`src/rtl/pipe_skeleton.sv`:
```
// -----------------------------------------------------------------------------
// pipe_skeleton
//
// An in-order pipeline of DEPTH one-entry stages that carries a WIDTH-bit
// payload, such as pc + inst for debug tracing. Stage 0 is the youngest stage.
// Stage DEPTH-1 presents the payload to the retire side.
//
// The ready chain is fully combinational, so an empty stage (a bubble)
// collapses in the same cycle. A payload that is accepted into an unstalled
// pipeline appears at the output DEPTH cycles later.
//
// Ports
//   clk          rising-edge clock
//   rst          asynchronous active-high reset
//   in_valid     upstream (fetch) offers in_data
//   in_data      offered payload
//   in_ready     stage 0 accepts this cycle
//   out_valid    last stage presents out_data
//   out_data     last-stage payload
//   out_ready    downstream (retire) accepts
//   stall_i[k]   hold stage k contents in place
//   flush_i[k]   squash stage k and every younger stage 0..k-1
//   stage_valid  registered valid bit of each stage
//   occupancy    registered count of valid stages
//   retire_cnt   completed output handshakes (wraps)
// -----------------------------------------------------------------------------
module pipe_skeleton #(
  parameter int WIDTH = 64,
  parameter int DEPTH = 5   // legal range 2..16
) (
  input  logic                         clk,
  input  logic                         rst,
  input  logic                         in_valid,
  input  logic [WIDTH-1:0]             in_data,
  output logic                         in_ready,
  output logic                         out_valid,
  output logic [WIDTH-1:0]             out_data,
  input  logic                         out_ready,
  input  logic [DEPTH-1:0]             stall_i,
  input  logic [DEPTH-1:0]             flush_i,
  output logic [DEPTH-1:0]             stage_valid,
  output logic [$clog2(DEPTH+1)-1:0]   occupancy,
  output logic [31:0]                  retire_cnt
);

  localparam int OCC_W = $clog2(DEPTH+1);

  logic [DEPTH-1:0] v_q, v_d;
  logic [WIDTH-1:0] d_q [DEPTH];
  logic [DEPTH-1:0] load;
  logic [DEPTH-1:0] kill, leave, accept;
  logic             out_valid_w, in_ready_w;
  logic [OCC_W-1:0] occ_q, occ_d;
  logic [31:0]      retire_cnt_q;

  // ---------------------------------------------------------------------------
  // Kill / leave / accept chain.
  // A flush at stage k also kills every younger stage. The ready chain is
  // evaluated from the oldest stage down to the youngest. A stage can take a
  // new payload if it is empty or if its own payload moves on this cycle.
  // ---------------------------------------------------------------------------
  // NOTE: every signal written here gets a default first, so no path can leave it unassigned and infer a latch.
  always_comb begin
    kill        = '0;
    leave       = '0;
    accept      = '0;
    out_valid_w = 1'b0;
    in_ready_w  = 1'b0;

    kill[DEPTH-1] = flush_i[DEPTH-1];
    for (int k = DEPTH-2; k >= 0; k--) begin
      kill[k] = flush_i[k] | kill[k+1];
    end

    out_valid_w     = v_q[DEPTH-1] & ~kill[DEPTH-1] & ~stall_i[DEPTH-1];
    leave[DEPTH-1]  = out_valid_w & out_ready;
    accept[DEPTH-1] = ~v_q[DEPTH-1] | leave[DEPTH-1];
    for (int k = DEPTH-2; k >= 0; k--) begin
      leave[k]  = v_q[k] & ~kill[k] & ~stall_i[k] & accept[k+1];
      accept[k] = ~v_q[k] | leave[k];
    end

    // Gating with rst keeps the stage from accepting while it is held in reset.
    in_ready_w = accept[0] & ~kill[0] & ~rst;
  end

  // ---------------------------------------------------------------------------
  // Next-state valid bits and the load enables.
  // A load always wins. A killed stage can never be loaded, because the stage
  // feeding it is killed as well.
  // ---------------------------------------------------------------------------
  always_comb begin
    v_d  = v_q;
    load = '0;

    load[0] = in_valid & in_ready_w;
    for (int k = 1; k < DEPTH; k++) begin
      load[k] = leave[k-1];
    end

    for (int k = 0; k < DEPTH; k++) begin
      if (load[k]) begin
        v_d[k] = 1'b1;
      end else if (leave[k] || kill[k]) begin
        v_d[k] = 1'b0;
      end
    end

    occ_d = '0;
    for (int k = 0; k < DEPTH; k++) begin
      occ_d = occ_d + OCC_W'(v_d[k]);
    end
  end

  // ---------------------------------------------------------------------------
  // Control state: valid bits, occupancy and the retire counter.
  // ---------------------------------------------------------------------------
  // NOTE: sequential state uses non-blocking assignments, so every flop samples the pre-edge values.
  always_ff @(posedge clk or posedge rst) begin
    if (rst) begin
      v_q          <= '0;
      occ_q        <= '0;
      retire_cnt_q <= '0;
    end else begin
      v_q   <= v_d;
      occ_q <= occ_d;
      if (leave[DEPTH-1]) begin
        retire_cnt_q <= retire_cnt_q + 32'd1;
      end
    end
  end

  // ---------------------------------------------------------------------------
  // Payload registers. A payload changes only on a load. A squashed stage
  // keeps its stale data with its valid bit cleared.
  // ---------------------------------------------------------------------------
  for (genvar g = 0; g < DEPTH; g++) begin : g_stage
    logic [WIDTH-1:0] src;
    if (g == 0) begin : g_head
      assign src = in_data;
    end else begin : g_body
      assign src = d_q[g-1];
    end

    // NOTE: the payload array is reset on purpose, so that nothing from the previous run is visible after reset.
    always_ff @(posedge clk or posedge rst) begin
      if (rst) begin
        d_q[g] <= '0;
      end else if (load[g]) begin
        d_q[g] <= src;
      end
    end
  end

  assign in_ready    = in_ready_w;
  assign out_valid   = out_valid_w;
  assign out_data    = d_q[DEPTH-1];
  assign stage_valid = v_q;
  assign occupancy   = occ_q;
  assign retire_cnt  = retire_cnt_q;

endmodule

```
`config.mk`:
```
export PLATFORM = asap7
export DESIGN_NAME = pipe_skeleton
export DESIGN_NICKNAME = d
export VERILOG_FILES = /design/src/rtl/pipe_skeleton.sv
export SDC_FILE = /design/constraint.sdc
export NUM_CORES = 1
export LEC_CHECK = 0
export ABC_AREA = 1
export BUFFER_PORTS_ARGS = -buffer_cell BUFx4_ASAP7_75t_R
export CAP_MARGIN = 20
export CORE_ASPECT_RATIO = 1.5
export CORE_MARGIN = 1.2
export CORE_UTILIZATION = 24
export CORNER = WC
export CTS_BUF_LIST = BUFx8_ASAP7_75t_R
export DETAILED_ROUTE_END_ITERATION = 12
export SKIP_CTS_REPAIR_TIMING = 1
export SLEW_MARGIN = 25
export SYNTH_ARGS = -nofsm -noshare
export SYNTH_HDL_FRONTEND = slang
export SYNTH_SLANG_ARGS = --single-unit
```
`constraint.sdc`:
```
# times in ps, capacitances in fF
create_clock -name clk -period 3250 [get_ports clk]
set_input_delay 162.5 -clock clk [delete_from_list [all_inputs] [get_ports clk]]
set_output_delay 162.5 -clock clk [all_outputs]
set_load 2 [all_outputs]
```
# Yosys cells after proc, flatten, opt, wreduce, memory -nomap -nowiden
# Cells that the tools add are included.
[op_classes]
n_lt_le_gt_ge = 0
n_reduce_logical = 5
eq_ne = 0
div_mod_pow = 0
bitwise = 43
n_mul = 0
muxes = 10
add_sub_neg = 5
n_shift = 0
[op_table]
columns = ["cell", "n"]
rows = [
  ["adder 32 x 1 -> 32 bit, second input constant", 1],
  ["AND 1 bit", 18],
  ["inverter 1 bit", 16],
  ["2-to-1 mux 1 bit", 10],
  ["bitwise OR 1 bit", 9],
  ["adder 3 x 1 -> 3 bit", 2],
  ["logical OR 1 bit", 5],
  ["adder 2 x 1 -> 3 bit", 1],
  ["adder 1 x 1 -> 2 bit", 1],
]
[totals]
regBits = 360
rom_bits = 0
word_cells = 71
n_memories = 0
mem_bits_rw = 0
in_bits = 78
latchBits = 0
out_inout_bits = 106

# Depth between registers and ports, before layout
# Gate-level depths: netlist of run 1.
[depth]
ltp_word = 21
ltp_mapped = 14
ltp_nobuf = 13

# Worst setup path after synthesis of run 1
# OpenSTA, ideal clock, no wires.
[synth_timing]
path_kind = "input port to flip-flop"
start = "input port rst"
end = "register occ_q[0], in the netlist occupancy[0]"
setup_time_ps = 36.2
n_path_buf = 1
arrival_time_ps = 2462.0
path_slack_ps = 751.8
t_required_ps = 3213.8
cell_stages = 9
path_cell_list = "INVx1 > AND2x2 > NAND3x1 > BUFx2 > OAI21x1 > FAx1 > INVx1 > FAx1 > INVx1"
[synth_via]
elab_chain_cells = 8
[synth_rtl]
columns = ["element", "line_no", "text"]
rows = [
  ["from (decl)", "32", "input logic rst,"],
  ["inverter 1 bit", "84", "in_ready_w = accept[0] & ~kill[0] & ~rst;"],
  ["AND 1 bit", "84", ""],
  ["AND 1 bit", "96", "load[0] = in_valid & in_ready_w;"],
  ["2-to-1 mux 1 bit", "102", "if (load[k]) begin"],
  ["via v_d[0]", "48", "logic [DEPTH-1:0] v_q, v_d;"],
  ["adder 1 x 1 -> 2 bit", "111", "occ_d = occ_d + OCC_W'(v_d[k]);"],
  ["adder 2 x 1 -> 3 bit", "111", ""],
  ["adder 3 x 1 -> 3 bit (2 in a row)", "111", ""],
  ["via occ_d[0]", "53", "logic [OCC_W-1:0] occ_q, occ_d;"],
  ["to (signal assigned)", "122", "occ_q <= '0;"],
  ["to (signal assigned)", "126", "occ_q <= occ_d;"],
  ["to (decl)", "53", ""],
]
# The timed path passes the listed nets, and every way through them passes these cells.
# A chain may end at the register's enable or synchronous reset.

# Worst setup path after layout of run 1
[layout_timing]
start = "register v_q[3], in the netlist stage_valid[3]"
end = "register occ_q[0], in the netlist occupancy[0]"
[layout_via]
word_cells_on_any_way = 31
cone_classes = "add/sub (4); mux (9); bitwise (14); reduce/logical (4)"
[layout_rtl]
columns = ["element", "line_no", "text"]
rows = [
  ["from (decl)", "48", ""],
  ["from (signal assigned)", "125", "v_q <= v_d;"],
  ["AND 1 bit (3 in a row)", "79", "leave[k] = v_q[k] & ~kill[k] & ~stall_i[k] & accept[k+1];"],
  ["bitwise OR 1 bit (*)", "80", "accept[k] = ~v_q[k] | leave[k];"],
  ["AND 1 bit (*)", "79", ""],
  ["bitwise OR 1 bit (*)", "80", ""],
  ["AND 1 bit (*)", "79", ""],
  ["bitwise OR 1 bit / logical OR 1 bit (equally long branches)", "80, 104", ""],
  ["AND 1 bit / 2-to-1 mux 1 bit (equally long branches)", "79, 104", ""],
  ["2-to-1 mux 1 bit (*)", "102", ""],
  ["via v_d[1]", "48", ""],
  ["adder 1 x 1 -> 2 bit (*)", "111", ""],
  ["adder 2 x 1 -> 3 bit (*)", "111", ""],
  ["adder 3 x 1 -> 3 bit (*) (2 in a row)", "111", ""],
  ["via occ_d[0]", "53", ""],
]
# The timed path passes the listed nets; every way through them passes the cells marked *.

==> results of run 1 <==
[final timing paths]
check,to,cells past startpoint
min reg2reg,retire_cnt[22],1
min in group clk,g_stage[1].src[59],3
max reg2reg,occupancy[0],15
max in group asynchronous,out_data[49],5
min,out_data[19],2
max,occupancy[0],15
[cell usage after synthesis]
library cell and instances:
INVx1 310, AND3x1 17, FAx1 2, NOR3x1 3, OR4x1 1, NOR2x1 278, AO21x1 259, INVx2 1
OAI21x1 136, OA21x2 3, BUFx4 5, AO22x1 1, TIEHIx1 1, AOI21x1 10, NAND2x1 17, XOR2x2 26
AND5x1 1, BUFx3 11, BUFx2 61, AO31x2 1, DFFASRHQNx1 360, NAND3x1 4, AND2x2 9, AND4x1 5
[layer usage]
metal	up-vias	routed length [microns]	global-route usage
M4	146	331	0.0150
M5	0	164	0.0139
M1	5377	-	-
M3	479	1930	0.0876
M7	-	0	0
M6	0	0	0
M2	7694	1940	0.119
[registers in the layout (all words and copies together) (netlist names)]
name,flops
out_data,64
retire_cnt,32
stage_valid,5
g_stage.src,256
occupancy,3
[layout make-up]
type	count	area share
Sequential cell	360	0.477
Multi-Input combinational cell	773	0.262
Timing Repair Buffer	212	0.0828
Tie cell	360	0.0551
Inverter	311	0.0479
Tap cell	351	0.0358
Clock buffer	57	0.0349
Clock inverter	22	0.00449
[cells by family after synthesis]
group / Yosys count / synth area share
fa+ha+maj: 2 / 0.00177
compound gates: 410 / 0.175
other cells: 1 / 0.000189
buf+inv: 388 / 0.0846
xor+xnor: 26 / 0.0181
simple gates: 335 / 0.130
flops: 360 / 0.591
[power by group]
group | internal (mW) | switching [mW] | total [mW]
clock | 0.0477 | 0.0376 | 0.0855
sequential | 0.0752 | 0.000951 | 0.0770
combinational | 0.00520 | 0.0101 | 0.0175
[through the flow]
step / setup slack, ps / cell area [sq um] / util / std cells / hold slack (ps)
final: 2374 / 286 / 0.299 / 2446 / 64.6
after global routing: 2329 / 286 / 0.299 / 2446 / 52.3
after CTS: 2286 / 283 / 0.297 / 2437 / 55.3
after detailed placement: 2191 / 272 / 0.285 / 2358 / 85.7
after global placement: 2199 / 272 / 0.285 / 2356 / 83.7
after floorplan: 752 / 247 / - / 1881 / 81.7
==> metrics.yaml, run 1 <==
route:
  via_count: 13700
  drtIter0Drc: 278
  first_pass_iters: 4
  wl_per_cell_microns: 1.78
  vias_per_cell: 5.60
  ant_nets: 0
  drc: 0
  wl_mm: 4.37
clock_tree:
  insertion_delay_ps: 125
  htree_levels: 2
  path_clk_slew_ps: 22
  cts_inserted_buffers: 46
  cts.sinks: 360
  cts_tree: "built"
  clockBufferDepth: 3
  cts_root_buf: "BUFx8"
floorplan:
  core_area_sq_um: 955
  num_rows: 140
  die_w_microns: 27.7
  die_y_microns: 40.4
  die_area_sq_um: 1120
  pin_count: 184
  start_util: 0.242
placement:
  port_buffers: 183
  hpwl_mm: 2.94
  routabilityCongestion: 0.520
power:
  power_mw: 0.180
  leakage_nw: 3150
  powerDensity_nw_per_um2: 629
  ir_worst_vdd_mv: 0.196
synthesis:
  yosys.area.top_type_share: 0.591
  ys_seq_area_frac: 0.591
  ys_seq_elements: 360
  synth_area_sq_um: 231
  yosysTopAreaCell: "DFFASRHQNx1"
  syn_inst: 1522
  yosysUniqueCellTypes: 24
  syn_area_per_cell_sq_um: 0.152
  yosys_warnings: 1
  synth_area_leaders: "DFFASRHQNx1 59%, NOR2x1 11%, AO21x1 9.8%"
sta:
  setup_viol: 0
  fmax_ghz: 1.14
  min_period_ps: 876
  relSlewSlack: 0.286
  maxSlewViolCount: 0
  final_hold_viol_count: 0
  fin_crit_sh: 0.270
  fin_worst_skew_ps: 10.5
  worst_slew_pin_slew_ps: 229
  rsz0062_at_grt: "no"
  tns_ps: 0
global_route:
  grt_pass1_vias: 12700
  grt_max_degree: 81
  grt_util_all_layers: 0.0477
  overflow: 0
  grt_pass1_wl_mm: 6.91
final_layout:
  final-seq-area_sq_um: 136
  syn_to_final_growth_pct: 23.8
  diodes: 0
  final_layout_size_suffix_gt1_frac: 0.152
  nets: 2144
  multi_input_area_sq_um: 74.9
  fill_cells: 4406
  final_cell_mix: "360 x DFFASRHQNx1, 360 x TIEHIx1, 322 x INVx1"
min_path:
  hold_class: "input pin to async pin"
worst_setup_path:
  required_ps: 3348
  worst-path-buf-inv: 6
  reg2reg_from: "stage_valid[3]"
  crit_start: "stage_valid[3]"
  worst-setup-path-type: "flip-flop to flip-flop"
  crit_family: "buffers and inverters"
  cp.arrival_ps: 974
  start_kind: "flip-flop"
  worst-r2r-setup-slack_ps: 2374
  worst_setup_path_end_kind: "flip-flop"
  critPathMaxStageDelay_ps: 107
  crit_fanout: 79
  crit_chain: "INVx2 > NAND2x1 > NOR2x1 > NAND2x1 > AOI21x1 > BUFx5 > OAI21x1 > BUFx5 > AOI21x1 > BUFx6f > AO21x1 > FAx1 > INVx1 > FAx1 > INVx1"
  cpMaxStageDelayCell: "DFFASRHQNx1"
job:
  cap_violations: 0
outcome:
  run_status: "finished, final reports clean"
Note: power is estimated with default switching activity, not from simulation.
==> run 2: changes to the inputs <==
Clock period 3250 ps to 880 ps, I/O delays scaled along.
==> metrics.yaml, run 2 (synthesized netlist as in run 1, its figures left out) <==
outcome:
  run_status: "finished, final reports clean"
job:
  cap_violations: 0  # unchanged
worst_setup_path:
  worst-setup-path-type: "flip-flop to primary output"
  cp.arrival_ps: 700  # -274 ps
  worst_setup_path_end_kind: "primary output"
  required_ps: 836  # -2512 ps
  start_kind: "flip-flop"
  rr_worst_depth: 10  # -5
  crit_fanout: 28  # -65%
clock_tree:
  htree_levels: 2  # unchanged
  path_clk_slew_ps: 23  # about the same
  cts.sinks: 360  # unchanged
  cts_inserted_buffers: 44  # -4.3%
  insertion_delay_ps: 124  # about the same
  cts_root_buf: "BUFx8"
  cts_tree: "built"
  clockBufferDepth: 3  # unchanged
final_layout:
  syn_to_final_growth_pct: 29.1
  nets: 2299  # +7.2%
  diodes: 0  # unchanged
  instances_no_fill: 2601  # +6.3%
  final_layout_size_suffix_gt1_frac: 0.212  # +0.0597
  fill_cells: 4293  # -2.6%
  largest_register_ff_count: 256  # unchanged
  final_cell_mix: "360 x DFFASRHQNx1, 360 x TIEHIx1, 319 x INVx1"
sta:
  final_hold_viol_count: 0  # unchanged
  fmax_ghz: 1.34
  worst_slew_pin_slew_ps: 228  # -0.694 ps
  setup_viol: 0  # unchanged
  tns_ps: 0  # unchanged
  rsz0062_at_grt: "no"
  min_period_ps: 744
  maxSlewViolCount: 0  # unchanged
  fin_worst_skew_ps: 9.02  # -1.43 ps
  fin_crit_sh: 0.846
  relSlewSlack: 0.288  # +0.00217
min_path:
  hold_path_depth: 5
  hold_class: "input pin to flip-flop"
route:
  drtIter0Drc: 343  # +23%
  ant_nets: 0  # unchanged
  via_count: 14200  # +3.5%
  wl_mm: 4.39  # +0.50%
  wl_per_cell_microns: 1.69  # -5.5%
  drc: 0  # unchanged
  first_pass_iters: 4  # unchanged
  vias_per_cell: 5.45  # -2.7%
global_route:
  grt_pass1_wl_mm: 6.83  # -1.1%
  grt_util_all_layers: 0.0473  # -0.000400
  grt_max_degree: 79  # -2.5%
  grt_pass1_vias: 12500  # -1.5%
  overflow: 0  # unchanged
power:
  leakage_nw: 3320  # +5.4%
  powerDensity_nw_per_um2: 2240  # +260%
  ir_worst_vdd_mv: 0.743  # +280%
floorplan:
  num_rows: 140  # unchanged
  start_util: 0.242  # unchanged
  pin_count: 184  # unchanged
  die_area_sq_um: 1120  # unchanged
  core_area_sq_um: 955  # unchanged
  die_w_microns: 27.7  # unchanged
  die_y_microns: 40.4  # unchanged
placement:
  routabilityCongestion: 0.516  # -0.86%
  hpwl_mm: 2.91  # -1.0%
  port_buffers: 183  # unchanged
  placed_cells: 2359  # +0.042%
## run 2: cell types whose count changed in the layout (fill, tap and decap cells not counted), sizes merged
| cell | before | now |
|---|---|---|
| BUF | 269 | 428 |
| CKINVDC | 0 | 1 |
| INV | 333 | 328 |
## run 2: final cells by class
class | instances | area [sq um] | area share
Sequential cell | 360 | 136 | 0.458
Multi-Input combinational cell | 773 | 74.9 | 0.251
Timing Repair Buffer | 369 | 35.3 | 0.118
Tie cell | 360 | 15.7 | 0.0528
Inverter | 311 | 14.0 | 0.0471
Clock buffer | 59 | 10.3 | 0.0346
Tap cell | 351 | 10.2 | 0.0343
Clock inverter | 18 | 1.11 | 0.00372
## run 2: final timing paths
kind	from	to	slack [ps]
max	stage_valid[3]	in_ready	136
min	in_data[59]	g_stage[1].src[59]	10
max reg2reg	stage_valid[3]	g_stage[3].src[18]	255
min reg2reg	retire_cnt[22]	retire_cnt[22]	84
max in group asynchronous	rst	g_stage[1].src[38]	485
min in group asynchronous	rst	out_data[45]	37
## run 2: worst max-delay path: stages, from the launching register on
cell and delay, ps:
DFFASRHQNx1 100, INVx2 26, NAND2x1 30, NOR2x1 30
NAND2x1 28, AOI21x1 22, OAI21x1 35, AOI21x1 40
OAI21x1 80, BUFx5 94, INVx1 27, BUFx4 47
## run 2: stage by stage
| stage | hold WS [ps] | util | setup slack (ps) | area (sq um) | total power, mW |
|---|---|---|---|---|---|
| after floorplan | 48.1 | - | 61.6 | 247 | 0.333 |
| after global routing | -0.0790 | 0.312 | 90.8 | 298 | 0.697 |
| after detailed placement | 77.6 | 0.286 | 214 | 273 | 0.347 |
| after CTS | -61.0 | 0.298 | 121 | 284 | 0.669 |
| after global placement | 77.8 | 0.285 | 227 | 272 | 0.345 |
| final | 10.0 | 0.312 | 136 | 298 | 0.669 |
## run 2: report_power, final
group	switching (mW)	internal [mW]	leakage [nW]	total, mW
combinational	0.0396	0.0261	2270	0.0681
sequential	0.00351	0.278	840	0.282
clock	0.137	0.182	209	0.319
total	0.180	0.485	3320	0.669
## run 2: metal layers
| metal | routed length [microns] | share of wire | global-route usage | up-vias |
|---|---|---|---|---|
| M1 | - | - | - | 5687 |
| M2 | 1860 | 0.42 | 0.115 | 7859 |
| M3 | 1980 | 0.45 | 0.0878 | 507 |
| M4 | 387 | 0.088 | 0.0177 | 124 |
| M5 | 163 | 0.037 | 0.0130 | 0 |
| M6 | 0 | 0 | 0 | 0 |
| M7 | 0 | 0 | 0 | - |
